<file path="config.mk">
export PLATFORM = asap7
export DESIGN_NAME = maze_solver
export DESIGN_NICKNAME = d
export VERILOG_FILES = /design/src/rtl/maze_solver.sv
export SDC_FILE = /design/constraint.sdc
export NUM_CORES = 1
export LEC_CHECK = 0
export BUFFER_PORTS_ARGS = -buffer_cell BUFx2_ASAP7_75t_R
export CAP_MARGIN = 15
export CORE_MARGIN = 0.5
export CORE_UTILIZATION = 50
export CORNER = BC
export CTS_BUF_LIST = BUFx2_ASAP7_75t_R BUFx4_ASAP7_75t_R BUFx8_ASAP7_75t_R
export DETAILED_ROUTE_END_ITERATION = 7
export GPL_TIMING_DRIVEN = 0
export HOLD_SLACK_MARGIN = 12.0
export PLACE_DENSITY = 0.68
export SYNTH_ARGS = -nofsm -noshare
export SYNTH_HDL_FRONTEND = slang
export SYNTH_SLANG_ARGS = --single-unit
</file>
<file path="constraint.sdc">
# times in ps, capacitances in fF
create_clock -name clk -period 440 [get_ports clk]
set_clock_uncertainty 10 [all_clocks]
set_input_delay 66 -clock clk [delete_from_list [all_inputs] [get_ports clk]]
set_output_delay 66 -clock clk [all_outputs]
set_load 2 [all_outputs]
</file>
<file path="src/rtl/maze_solver.sv">
// Depth-first maze solver driving a 2^N x 2^N single-bit maze memory.
// It walks from (0,0) toward the far corner and marks each cell it enters.
// The move history is kept on a direction stack. After a successful solve,
// the stored path can be replayed one cell per cycle.
module maze_solver #(
    parameter int N = 4
) (
    input  logic         clk,
    input  logic         rst,
    input  logic         start,
    input  logic         run,
    output logic [N-1:0] x,
    output logic [N-1:0] y,
    output logic         D_in,
    output logic         RD,
    output logic         WR,
    output logic         init_maze,
    input  logic         D_out,
    output logic         done,
    output logic         fail,
    output logic         path_valid,
    output logic [N-1:0] path_x,
    output logic [N-1:0] path_y,
    output logic         path_last
);

    localparam int SPW   = 2*N + 1;
    localparam int DEPTH = 1 << (2*N);
    localparam logic [N-1:0]     CMAX    = '1;
    localparam logic [N-1:0]     C_ONE   = 1;
    localparam logic [SPW-1:0]   SP_ONE  = 1;
    localparam logic [2*N-1:0]   IDX_ONE = 1;

    typedef enum logic [3:0] {
        S_IDLE, S_INIT, S_CHK, S_MARK, S_PROBE, S_BACK, S_DONE, S_REPLAY, S_FAIL
    } state_t;

    state_t           state;
    logic [N-1:0]     cx, cy, rx, ry;
    logic [2:0]       d;
    logic [SPW-1:0]   sp, ri;
    logic [1:0]       stk [DEPTH];

    logic [N-1:0]     nx, ny, bx, by, sx, sy;
    logic             inb;
    logic [2*N-1:0]   sp_m1;
    logic [1:0]       pdir, rdir;

    // One N-bit step in direction dir (0:x+1, 1:y+1, 2:x-1, 3:y-1).
    function automatic logic [2*N-1:0] step_dir(input logic [N-1:0] px,
                                                input logic [N-1:0] py,
                                                input logic [1:0]   dir);
        logic [N-1:0] qx, qy;
        qx = px;
        qy = py;
        case (dir)
            2'd0:    qx = px + C_ONE;
            2'd1:    qy = py + C_ONE;
            2'd2:    qx = px - C_ONE;
            default: qy = py - C_ONE;
        endcase
        return {qx, qy};
    endfunction

    assign sp_m1 = sp[2*N-1:0] - IDX_ONE;
    assign pdir  = stk[sp_m1];
    assign rdir  = stk[ri[2*N-1:0]];

    // Neighbour under probe, the backtrack target and the next replay cell.
    // The bounds check uses the current cell, so a wrapped address is never issued.
    always_comb begin
        {nx, ny} = step_dir(cx, cy, d[1:0]);
        {bx, by} = step_dir(cx, cy, pdir ^ 2'd2);
        {sx, sy} = step_dir(rx, ry, rdir);
        case (d[1:0])
            2'd0:    inb = (cx != CMAX);
            2'd1:    inb = (cy != CMAX);
            2'd2:    inb = (cx != '0);
            default: inb = (cy != '0);
        endcase
    end

    // Memory strobes and address are decoded from the state. The address is 0 when idle.
    always_comb begin
        RD        = 1'b0;
        WR        = 1'b0;
        init_maze = 1'b0;
        x         = '0;
        y         = '0;
        case (state)
            S_INIT:  init_maze = 1'b1;
            S_CHK:   RD = 1'b1;
            S_MARK:  begin WR = 1'b1; x = cx; y = cy; end
            S_PROBE: if (inb) begin RD = 1'b1; x = nx; y = ny; end
            default: ;
        endcase
    end

    // Write data is only meaningful alongside WR. It is the visited mark.
    assign D_in = WR;

    // Status and replay outputs are decoded from the state register.
    always_comb begin
        done       = (state == S_DONE) || (state == S_REPLAY);
        fail       = (state == S_FAIL);
        path_valid = (state == S_REPLAY);
        path_x     = path_valid ? rx : '0;
        path_y     = path_valid ? ry : '0;
        path_last  = path_valid && (ri == sp);
    end

    // Direction stack push on a successful probe. The stack has no reset because sp qualifies it.
    always_ff @(posedge clk) begin
        if (state == S_PROBE && inb && !D_out)
            stk[sp[2*N-1:0]] <= d[1:0];
    end

    // Search / replay control FSM.
    always_ff @(posedge clk or negedge rst) begin
        if (!rst) begin
            state <= S_IDLE;
            cx    <= '0;
            cy    <= '0;
            rx    <= '0;
            ry    <= '0;
            d     <= '0;
            sp    <= '0;
            ri    <= '0;
        end else begin
            case (state)
                S_IDLE:  if (start) state <= S_INIT;
                S_INIT: begin
                    sp    <= '0;
                    cx    <= '0;
                    cy    <= '0;
                    d     <= '0;
                    state <= S_CHK;
                end
                S_CHK:   state <= D_out ? S_FAIL : S_MARK;
                S_MARK: begin
                    d     <= '0;
                    state <= (cx == CMAX && cy == CMAX) ? S_DONE : S_PROBE;
                end
                S_PROBE: begin
                    if (inb && !D_out) begin
                        sp    <= sp + SP_ONE;
                        cx    <= nx;
                        cy    <= ny;
                        state <= S_MARK;
                    end else begin
                        d <= d + 3'd1;
                        if (d == 3'd3) state <= S_BACK;
                    end
                end
                S_BACK: begin
                    if (sp == '0) begin
                        state <= S_FAIL;
                    end else begin
                        sp    <= sp - SP_ONE;
                        cx    <= bx;
                        cy    <= by;
                        d     <= {1'b0, pdir} + 3'd1;
                        state <= (pdir == 2'd3) ? S_BACK : S_PROBE;
                    end
                end
                S_DONE: begin
                    if (start) begin
                        state <= S_INIT;
                    end else if (run) begin
                        ri    <= '0;
                        rx    <= '0;
                        ry    <= '0;
                        state <= S_REPLAY;
                    end
                end
                S_REPLAY: begin
                    if (ri == sp) begin
                        state <= S_DONE;
                    end else begin
                        rx <= sx;
                        ry <= sy;
                        ri <= ri + SP_ONE;
                    end
                end
                S_FAIL:  if (start) state <= S_INIT;
                default: state <= S_IDLE;
            endcase
        end
    end

endmodule
</file>
; Word level (Yosys, flattened, before mapping)
; Memory sizes are Yosys's and may differ from the RTL's.
; Index checks and enable logic that the tools add are counted.
[op_classes]
eq_ne = 35
n_bitwise = 1
reduce_logical = 30
n_addsub = 14
muxes = 52
[op_table]
columns = op, n
row1 = 4-bit two-way mux, 20
row2 = 4-bit one-hot mux with 2 select lines, 10
row3 = 9-bit two-way mux, 5
row4 = 4-bit one-hot mux with 8 select lines, 1
row5 = 9-bit one-hot mux with 3 select lines, 1
row6 = 4-bit one-hot mux with 3 select lines, 2
row7 = 9-bit by 1-bit adder with 9-bit output (second input constant), 2
row8 = 9-bit one-hot mux with 2 select lines, 1
row9 = 4-bit by 1-bit adder with 4-bit output (second input constant), 4
row10 = 4-bit by 3-bit == test with 1-bit output (second input constant), 4
row11 = 4-bit AND reduction, 4
row12 = 4-bit by 1-bit subtractor with 4-bit output (second input constant), 4
row13 = 2-bit inequality test (second input constant), 7
row14 = 4-bit == test (second input constant), 3
row15 = 5-bit AND reduction, 2
row16 = 2-bit OR reduction, 5
row17 = 9-bit == test, 1
row18 = 9-bit logical NOT, 1
row19 = 3-bit by 1-bit inequality test with 1-bit output (second input constant), 3
row20 = 3-bit one-hot mux with 3 select lines, 1
row21 = 9-bit by 1-bit subtractor with 9-bit output (second input constant), 1
row22 = 2-bit == test (second input constant), 4
row23 = 4-bit by 2-bit == test with 1-bit output (second input constant), 2
row24 = 4-bit inequality test (second input constant), 2
row25 = other kinds (23), 42
[word_totals]
word_cells = 141
register_bits = 41
mem_bits_rw = 512
input_bits = 5
memories = 1
[mem_list]
columns = memory, depth, word_bits, rd, rd_clocked_by_memory_dff, write_ports, line_no
row1 = stk, 256, 2, 2, 0, 1, 42  ; logic [1:0] stk [DEPTH];

; Logic depth before layout (Yosys ltp)
; Gate-level depths: netlist of run 1.
; An unclocked memory read counts as a cell.
[depth]
ltp_word = 8
ltp_mapped = 17
depth_no_buf = 13

; Worst setup path before layout of run 1
; OpenSTA, ideal clock, no wires.
[synth_timing]
path_kind = reg-to-reg
start = register ri[0]
end = register rx[2]
path_stages_with_launch = 16
n_path_buf = 4
slack_ps = 59.0
required_ps = 415.2
synth_period_minus_slack_ps = 381.0
arrival_ps = 356.2
path_cell_list = DFFASRHQNx1 > BUFx6f > BUFx6f > BUFx3 > BUFx2 > OA211x2 > OR3x1 > AO33x2 > OR5x1 > AND5x1 > NOR3x1 > NAND2x1 > FAx1 > XOR2x2 > XNOR2x2 > AO22x1
[synth_between]
elab_chain_len = 5
word_cells_on_any_way = 10
[synth_lines]
columns = element, line_no
row1 = "start, declared", 41  ; logic [SPW-1:0] sp, ri;
row2 = "start signal, assigned", 182  ; ri <= ri + SP_ONE;
row3 = memory read 256 x 2 bit, --
row4 = 2-bit == test or 2-bit logical NOT (tied branches), 56  ; case (dir)
row5 = 4-bit one-hot mux with 2 select lines, 56
row6 = 4-bit two-way mux, 177  ; if (ri == sp) begin
row7 = 4-bit one-hot mux with 2 select lines, 130  ; case (state)
row8 = "end signal, assigned", 124  ; rx <= '0;
row9 = "end signal, assigned", 171  ; rx <= '0;
row10 = "end signal, assigned", 180  ; rx <= sx;
row11 = "end, declared", 39  ; logic [N-1:0] cx, cy, rx, ry;
; Several ways; a longest one is shown, not always the timed one. The select of a mux whose other input is x is not followed.
; A chain may end at the register's enable or synchronous reset.

; Worst setup path in the final report of run 1
[layout_timing]
start = register sp[2]
end = register cy[1]
[layout_between]
elab_chain_len = 8
word_cells_on_any_way = 14
[layout_lines]
columns = element, line_no
row1 = "start, declared", 41
row2 = "start signal, assigned", 146  ; sp <= sp + SP_ONE;
row3 = "start signal, assigned", 159  ; sp <= sp - SP_ONE;
row4 = 8-bit by 1-bit subtractor with 8-bit output, 65  ; assign sp_m1 = sp[2*N-1:0] - IDX_ONE;
row5 = memory read 256 x 2 bit, --
row6 = 1-bit inverter (no source line), --
row7 = 2-bit == test or 2-bit logical NOT (tied branches), 56
row8 = 2-bit OR reduction (no source line), --
row9 = 4-bit one-hot mux with 2 select lines, 56
row10 = 4-bit two-way mux, 156  ; if (sp == '0) begin
row11 = 4-bit one-hot mux with 3 select lines, 130
row12 = "end signal, assigned", 148  ; cy <= ny;
row13 = "end signal, assigned", 161  ; cy <= by;
row14 = "end, declared", 39
; Several ways; a longest one is shown, not always the timed one. The select of a mux whose other input is x is not followed.

==> run_results.csv, run 1 <==
group,metric,value,unit
sta,period_share,102,%
job,maxCapViolCount,0,
critical_path,crit_arrival,498,ps
clock_tree,clk_latency,75,ps
clock_tree,cts_tree,"done",
synth,ys_types,43,
route,ant_nets,0,
clock_tree,clock_path_buffers,3,
floorplanning,ios,29,
placed_design,portBuffers,28,
min_path,min_path_type,"in2async",
route,vias_per_cell,10.2,
route,drc,0,
synth,synth_area_per_cell,0.116,um^2
clock_tree,clock-root-buffer,"BUFx8",
sta,slew_violations,0,
placed_design,gp_congestion,0.775,
sta,hold_viol_final,0,
pwr,power.density,19500,nW/um^2
critical_path,end_kind,"flip-flop",
synth,synth_cells,4518,
critical_path,startpoint_type,"flip-flop",
critical_path,path_class,"reg2reg",
floorplanning,core,1040,um^2
synth,seq_area_frac_synth,31.5,%
global_route,grt_pass1_wl,31.5,mm
route,drt_iter0_drc,1803,
clock_tree,clk_pin_slew_worst_paths,11,ps
clock_tree,cts_htree_levels,3,
synth,async_flop_share,7.41,%
route,drt-total-wl,24.7,mm
synth,ys.flop_type,"DFFHQNx1",
critical_path,critPathBufInv,3,
cells_and_area,num_antenna_cells,0,
status,violations,"setup timing",
floorplanning,fp-row-count,119,
global_route,overflow,0,
placed_design,placedCellCount,4884,
synth,syn_area,524,um^2
floorplanning,start_util,50.5,%
critical_path,cp_top_family,"compound AO/OA/AOI/OAI gates",
placed_design,hpwlAfterDp,17.2,mm
global_route,grt.total_usage,25.5,%
synth,yosysWarnings,1,
sta,slew_headroom,54.0,%
route,vias,51060,
sta,min_period,447,ps
critical_path,cp_max_fo,10,
global_route,grt_pass1_vias,39718,
critical_path,critPathMaxStageDelay,48,ps
pwr,ir_drop,8200,uV
route,wire_per_inst,4.92,um
sta,fin_hold_ws,21.8,ps
floorplanning,die_area,1110,um^2
sta,clock.fmax,2240,MHz
sta,layout_setup_ws,-7.16,ps
clock_tree,clkSinkCount,553,
clock_tree,cts_buffers,70,
status,status,"finished with violations",
cells_and_area,drive_above_1_share,34.6,%
sta,finalSetupViolCount,7,
critical_path,worstPathRequired,490,ps
critical_path,path_cells,"BUFx2 > INVx1 > XNOR2x2 > BUFx2 > NAND2x1 > AO21x1 > AND3x1 > AO32x1 > OA22x2 > AND4x2 > XNOR2x1 > AO32x1 > AO22x1",
cells_and_area,final_common_cell,"NAND2x1",
sta,worstMarginPinSlew,147,ps
cells_and_area,area_delta_synth_final,6.70,%
floorplanning,die_width,33.4,um
global_route,grt_max_degree,42,
pwr,leakage,410,nW
route,firstDrtPassIters,6,
synth,ys_seq_elements,553,
cells_and_area,nNetsFinal,4680,
cells_and_area,final_cell_mix,"785 x NAND2x1, 517 x OA211x2, 512 x DFFHQNx1",
critical_path,critical_path.slowest_cell,"DFFASRHQNx1",
cells_and_area,final_cells,5022,
floorplanning,die_h,33.4,um
layer usage:
layer	vias to the layer above	routed length (um)	global-route usage (%)
M7	-	3	0
M4	1506	5560	19.1
M5	188	1900	11.6
M2	26525	6690	50.6
M1	15895	-	-
M3	6944	10300	45.7
M6	2	224	0.231
cell families after synthesis:
family / after synthesis / synth area share, %
compound gates: 1535 / 31.2
xor+xnor: 39 / 1.20
other cells: 1 / 0.00835
fa+ha+maj: 4 / 0.142
flops: 553 / 31.5
buf+inv: 824 / 9.61
simple gates: 1562 / 26.4
flip-flops by register name, summed over array words and instances, names as in the netlist:
signal and count:
stk 512, ri 9, sp 9, cx 4, cy 4, rx 4, ry 4, state 4
d 3
power breakdown:
group	internal (mW)	leakage (nW)	total [mW]	switching, mW
clock	0.957	14.7	1.73	0.777
sequential	2.00	80.7	2.07	0.0679
combinational	2.82	315	7.08	4.25
synth_stat cells, types with 43 or more instances:
cell      instances  area share [%]
AND2x2           64             1.1
AND3x1          303             5.1
AO21x1          404             6.7
AOI21x1         209             4.7
BUFx2           409             5.7
BUFx3            43            0.72
DFFHQNx1        512              28
INVx1           365             3.0
NAND2x1         792              13
OA211x2         517              12
OA21x2          339             6.6
OR3x1           293             4.9
path summary, 6_finish.rpt:
path                                             to  slack [ps]  cells after the start           startpoint
worst max-delay path              cy[1]$_DFFE_PN0P_          -7                     13    sp[2]$_DFFE_PN0P_
worst min-delay path              ri[5]$_DFFE_PN0P_          22                      2                  rst
worst max register to register    cy[1]$_DFFE_PN0P_          -7                     13    sp[2]$_DFFE_PN0P_
worst min register to register  stk[9][0]$_DFFE_PP_          30                      1  stk[9][0]$_DFFE_PP_
max in group asynchronous         cy[2]$_DFFE_PN0P_         366                      2                  rst
min in group clk                stk[9][0]$_DFFE_PP_          30                      1  stk[9][0]$_DFFE_PP_
worst register-to-register path, stage delays in order, from the launching register on:
cell	delay, ps
DFFASRHQNx1	48
BUFx2	27
INVx1	25
XNOR2x2	46
BUFx2	46
NAND2x1	39
AO21x1	21
AND3x1	22
AO32x1	24
OA22x2	28
AND4x2	40
XNOR2x1	21
AO32x1	19
AO22x1	18
area by class of cell:
| class | instances | area (um^2) |
|---|---|---|
| Buffer | 454 | 36.8 |
| Inverter | 367 | 16.1 |
| Clock buffer | 109 | 16.7 |
| Tie cell | 41 | 1.79 |
| Multi-Input combinational cell | 3140 | 309 |
| Clock inverter | 15 | 0.962 |
| Tap cell | 298 | 8.69 |
| Timing Repair Buffer | 45 | 3.57 |
| Sequential cell | 553 | 165 |
| Fill cell | 5939 | 479 |
through the flow:
step	power, mW	setup TNS [ps]	util, %	instance area [um^2]	setup WS, ps
after CTS	10.3	0	53.5	555	0.00128
after detailed placement	8.62	-65.4	51.7	536	-25.4
after global placement	8.61	-62.6	51.7	536	-24.3
after global routing	10.8	-0.816	53.9	559	-0.816
final	10.9	-22.4	53.9	559	-7.16
after floorplan	6.99	0	-	526	59.0
timing repair:
action | 4_1_cts | 5_1_grt
hold buffers | 2 | 0
setup endpoints to repair | 6 | 8
gates cloned | 0 | 2
pin swaps | 0 | 5
endpoints found under the hold margin | 42 | 0
setup buffers | 0 | 13
gates resized for setup | 33 | 71
No activity file was read; power rests on OpenSTA's default activity.
==> inputs of run 2 (changes only) <==
- RECOVER_POWER: not set -> 25
==> run_results.csv, run 2 (synthesis gave the netlist of run 1 again) <==
group,metric,value,unit
floorplanning,die_area,1110,um^2
floorplanning,die_width,33.4,um
critical_path,cp_max_fo,10,
route,firstDrtPassIters,7,
global_route,grt_pass1_vias,39718,
sta,hold_viol_final,0,
placed_design,gp_congestion,0.775,
pwr,p_int,5.77,mW
critical_path,rrSetupSlack,-10,ps
clock_tree,clkSinkCount,553,
clock_tree,clk_latency,77,ps
cells_and_area,drive_above_1_share,34.6,%
critical_path,critPathCapture,"cy[2]$_DFFE_PN0P_",
sta,finalSetupViolCount,9,
pwr,pwr-share-seq,19.0,%
sta,layout_setup_ws,-9.98,ps
critical_path,reg2regPathDepth,14,
route,vias,51099,
sta,min_period,450,ps
clock_tree,cts_tree,"done",
sta,fin_hold_ws,21.6,ps
pwr,clock_power_share,15.9,%
cells_and_area,nFillCells,5937,
clock_tree,clock_path_buffers,3,
floorplanning,start_util,50.5,%
placed_design,portBuffers,28,
cells_and_area,num_antenna_cells,0,
global_route,grt.total_usage,25.5,%
route,wire_per_inst,4.92,um
floorplanning,fp-row-count,119,
placed_design,hpwlAfterDp,17.2,mm
status,status,"finished with violations",
critical_path,r2r-start,"sp[1]$_DFFE_PN0P_",
pwr,ir_drop,8210,uV
critical_path,end_kind,"flip-flop",
status,violations,"setup timing",
sta,period_share,102,%
floorplanning,die_h,33.4,um
clock_tree,cts_htree_levels,3,
pwr,leakage,410,nW
pwr,power.density,19500,nW/um^2
clock_tree,clk_pin_slew_worst_paths,13,ps
pwr,comb_power_share,65.0,%
cells_and_area,nNetsFinal,4680,
sta,slew_violations,0,
route,drt-total-wl,24.7,mm
critical_path,worstPathRequired,487,ps
critical_path,crit_path_start,"sp[1]$_DFFE_PN0P_",
global_route,grt_pass1_wl,31.5,mm
pwr,power_switching,5.10,mW
route,ant_nets,0,
critical_path,r2r_end,"cy[2]$_DFFE_PN0P_",
cells_and_area,largest_register_ff_count,512,
clock_tree,clock-root-buffer,"BUFx8",
floorplanning,core,1040,um^2
placed_design,postPlaceCellArea,536,um^2
cells_and_area,multi_input_area,309,um^2
cells_and_area,area_delta_synth_final,6.69,%
sta,slew_headroom,53.7,%
critical_path,path_class,"reg2reg",
route,vias_per_cell,10.2,
global_route,overflow,0,
pwr,swShare,46.9,%
floorplanning,ios,29,
clock_tree,cts_buffers,70,
cells_and_area,final_area,559,um^2
cells_and_area,seq_area,165,um^2
sta,worstMarginPinSlew,148,ps
global_route,grt_max_degree,42,
placed_design,pre_cts_slack,-25.4,ps
critical_path,crit_arrival,497,ps
job,maxCapViolCount,0,
cells_and_area,final_common_cell,"NAND2x1",
sta,clock.fmax,2220,MHz
route,drt_iter0_drc,1807,
min_path,min_path_type,"in2async",
cells_and_area,final_cell_mix,"785 x NAND2x1, 517 x OA211x2, 512 x DFFHQNx1",
route,drc,0,
critical_path,startpoint_type,"flip-flop",
## run 2: changes by cell type in the layout (fill, tap and decap cells not counted)
| cell | delta |
|---|---|
| BUFx2 | +4 |
| BUFx3 | -4 |
| INVx1 | +1 |
| INVx2 | -1 |
## run 2: what timing repair did
action / in CTS / in global routing
resized for setup: 33 / 71
hold buffers: 2 / 0
hold endpoints to repair: 42 / 0
pin swaps: 0 / 5
gates cloned: 0 / 2
setup buffers: 0 / 13
setup endpoints to repair: 6 / 8
## run 2: routing by layer
metal	vias to the layer above	GRT usage [%]	routed length (um)
M3	6973	45.7	10300
M1	15895	-	-
M2	26579	50.6	6660
M7	-	0	3
M5	188	11.6	1910
M6	4	0.231	237
M4	1460	19.1	5620
## run 2: worst max-delay path, stage by stage, from the launching register on
cell and delay [ps]:
DFFASRHQNx1 39, BUFx2 30, AND2x2 27, XNOR2x2 40
BUFx3 31, BUFx3 30, OA21x2 22, AO21x1 20
OA21x2 19, AO32x1 28, OA22x2 29, AND4x2 25
OR3x1 22, OA211x2 26, AOI21x1 9
## run 2: area by class of cell
class	instances	share of cell area (%)
multi-input cells	3140	55.4
flip-flops and latches	553	29.5
plain buffers	454	6.58
clock buffers	109	2.99
inverters	367	2.88
well taps	298	1.55
repair buffers	45	0.639
tie cells	41	0.321
clock inverters	15	0.172
## run 2: worst min-delay path by stage
stage	start	slack, ps	endpoint
floorplan	stk[16][1]$_DFFE_PP_	28	stk[16][1]$_DFFE_PP_
global placement	stk[35][1]$_DFFE_PP_	29	stk[35][1]$_DFFE_PP_
detailed placement	stk[9][0]$_DFFE_PP_	30	stk[9][0]$_DFFE_PP_
CTS	rst	18	ry[2]$_DFFE_PN0P_
global route	rst	22	ri[5]$_DFFE_PN0P_
finish	rst	22	state[0]$_DFFE_PN0P_
## run 2: metrics by stage
stage / total power, mW / std cells / util, % / setup TNS [ps]
3_3_place_gp: 8.61 / 4884 / 51.7 / -62.6
2_1_floorplan: 6.99 / 4558 / - / 0
5_1_grt: 10.8 / 5022 / 53.9 / -0.816
6_report: 10.9 / 5022 / 53.9 / -52.1
3_5_place_dp: 8.62 / 4884 / 51.7 / -65.4
4_1_cts: 10.3 / 5009 / 53.5 / 0
## run 2: power by group through the flow
stage / registers (mW) / clock network (mW) / logic (mW)
6_report: 2.07 / 1.73 / 7.07
5_1_grt: 2.07 / 1.77 / 6.93
4_1_cts: 2.07 / 1.70 / 6.53
3_5_place_dp: 2.13 / 0 / 6.49
3_3_place_gp: 2.13 / 0 / 6.49
2_1_floorplan: 2.12 / 0 / 4.87
==> inputs of run 3 (changes only) <==
- ABC_AREA: not set -> 1
==> run_results.csv, run 3 <==
group,metric,value,unit
sta,layout_setup_ws,-4.24,ps
sta,fin_hold_ws,16.0,ps
pwr,total_power,9.70,mW
synth,syn_area,569,um^2
global_route,grt_pass1_wl,31.0,mm
placed_design,portBuffers,28,
clock_tree,clkSinkCount,553,
route,dr_wl_m3,10.2,mm
pwr,swShare,52.5,%
cells_and_area,final_area,600,um^2
floorplanning,fp-row-count,124,
floorplanning,core,1130,um^2
sta,period_share,101,%
route,drt_iter0_drc,1068,
synth,yosysWarnings,1,
sta,hold_viol_final,0,
cells_and_area,final_cells,5486,
global_route,grt_max_degree,42,
critical_path,cp_max_fo,10,
synth,yosys.cell_count.top_type,"NOR2x1",
synth,synth_area_per_cell,0.114,um^2
clock_tree,cts_tree,"done",
pwr,p_int,4.61,mW
placed_design,hpwlAfterDp,16.5,mm
critical_path,startpoint_type,"flip-flop",
clock_tree,clk_pin_slew_worst_paths,11,ps
route,vias_per_cell,9.28,
critical_path,path_class,"reg2reg",
synth,async_flop_share,7.41,%
min_path,min_path_type,"in2async",
floorplanning,die_h,34.7,um
cells_and_area,final_cell_mix,"945 x NOR2x1, 695 x INVx1, 547 x AO21x1",
placed_design,placedCellCount,5359,
critical_path,reg2regPathDepth,17,
status,violations,"setup timing",
synth,ys_top_cells_by_area,"DFFHQNx1 26%, NOR2x1 15%, OAI21x1 9.8%",
pwr,leakage,399,nW
synth,seq_area_frac_synth,29.0,%
cells_and_area,num_antenna_cells,0,
floorplanning,die_width,34.7,um
job,maxCapViolCount,0,
sta,fin_setup_tns,-4.24,ps
critical_path,worstPathRequired,494,ps
synth,synth_top_cell_by_area,"DFFHQNx1",
cells_and_area,nFillCells,6187,
sta,slew_headroom,54.2,%
global_route,overflow,0,
synth,ys_types,43,
sta,worstMarginPinSlew,147,ps
sta,clock.fmax,2250,MHz
placed_design,postPlaceCellArea,582,um^2
cells_and_area,largest_register_ff_count,512,
route,vias,50925,
placed_design,pre_cts_slack,-4.49,ps
route,wire_per_inst,4.41,um
cells_and_area,drive_above_1_share,12.9,%
pwr,pwr-share-seq,21.4,%
route,wl_m4,4.95,mm
synth,ys_seq_elements,553,
pwr,comb_power_share,61.2,%
status,status,"finished with violations",
pwr,ir_drop,8220,uV
route,firstDrtPassIters,4,
synth,synth_cells,4980,
synth,netlist_top_cells_count,"945 x NOR2x1, 693 x INVx1, 547 x AO21x1, 512 x DFFHQNx1, 478 x OAI21x1",
clock_tree,cts_htree_levels,3,
floorplanning,ios,29,
synth,synth_top_area_share,26.2,%
route,routedLengthm2,6.86,mm
critical_path,crit_arrival,498,ps
critical_path,end_kind,"flip-flop",
pwr,power_switching,5.10,mW
route,drt-total-wl,24.2,mm
cells_and_area,utilization,53.2,%
pwr,power.density,16200,nW/um^2
cells_and_area,area_delta_synth_final,5.41,%
sta,finalSetupViolCount,1,
clock_tree,clk_latency,76,ps
floorplanning,die_area,1210,um^2
clock_tree,clock-root-buffer,"BUFx8",
synth,ys.flop_type,"DFFHQNx1",
clock_tree,cts_buffers,70,
sta,min_period,444,ps
route,ant_nets,0,
pwr,clock_power_share,17.4,%
route,drc,0,
clock_tree,clock_path_buffers,3,
cells_and_area,final_common_cell,"NOR2x1",
floorplanning,start_util,50.5,%
global_route,grt.total_usage,23.5,%
global_route,grt_pass1_vias,40143,
cells_and_area,nNetsFinal,5136,
sta,slew_violations,0,
placed_design,gp_congestion,0.746,
[run 3: changes by cell type after synthesis, moves of 271 or more]
cell     change
AOI22x1    +271
NAND2x1    -522
OAI21x1    +458
OA211x2    -515
NOR2x1     +916
OR3x1      -291
INVx1      +328
OA21x2     -332
[run 3: repair_timing]
| action | CTS | global route |
|---|---|---|
| gates resized for setup | 2 | 8 |
| setup buffers | 0 | 5 |
| hold buffers | 3 | 0 |
| endpoints found under the setup margin | 1 | 9 |
| pin swaps | 0 | 1 |
| endpoints found under the hold margin | 42 | 0 |
[run 3: area by class of cell]
cell class                 count  area (um^2)  area share [%]
multi-input combinational   3378          345            57.5
buffer                       344         28.3            4.72
clock inverter                10        0.671           0.112
tap                          311         9.07            1.51
sequential                   553          165            27.5
inverter                     704         31.0            5.17
tie                           41         1.79           0.299
clock buffer                 109         16.5            2.76
timing repair buffer          36         2.70           0.450
[run 3: metal layers]
| layer | vias to the layer above | share of wire (%) | GRT usage, % |
|---|---|---|---|
| M1 | 16550 | - | - |
| M2 | 26768 | 28 | 46.9 |
| M3 | 6107 | 42 | 42.3 |
| M4 | 1351 | 20 | 15.8 |
| M5 | 143 | 8.1 | 11.2 |
| M6 | 6 | 0.74 | 0.260 |
| M7 | - | 0.025 | 0.0463 |
[run 3: critical path, stage by stage (launching register included)]
cell and delay [ps]:
DFFASRHQNx1 38, BUFx2 25, INVx1 14, BUFx2 37
BUFx2 54, OAI21x1 20, AOI21x1 13, OAI21x1 13
AOI21x1 13, OAI21x1 14, AOI21x1 17, NOR2x2 21
NOR2x1 20, INVx1 12, FAx1 18, XOR2x2 29
XOR2x2 23, AO32x1 17
[run 3: cells by family (layout without fill, tap and decap cells)]
family	after synthesis	count (layout)	synth area share, %
adder cells (fa/ha/maj)	4	4	0.131
flip-flops	553	553	29.0
AND/OR/NAND/NOR	1542	1542	24.0
AO/OA/AOI/OAI	1794	1794	35.5
XOR/XNOR	38	38	1.07
other	1	41	0.00768
buffers and inverters	1048	1203	10.4
[run 3: worst paths after layout]
check | startpoint | end | slack, ps
min in group clk | start | state[0]$_DFFE_PN0P_ | 19
worst min register to register | stk[12][1]$_DFFE_PP_ | stk[12][1]$_DFFE_PP_ | 40
max in group asynchronous | rst | ry[1]$_DFFE_PN0P_ | 369
worst min-delay path | rst | cy[2]$_DFFE_PN0P_ | 16
worst max register to register | ri[2]$_DFFE_PN0P_ | rx[2]$_DFFE_PN0P_ | -4
worst max-delay path | ri[2]$_DFFE_PN0P_ | rx[2]$_DFFE_PN0P_ | -4
[run 3: power groups by stage]
stage	registers, mW	clock network, mW	logic [mW]
after floorplan	2.12	0	4.20
after global placement	2.13	0	5.60
after detailed placement	2.13	0	5.62
after CTS	2.08	1.67	5.63
after global routing	2.08	1.74	5.86
final	2.07	1.69	5.94
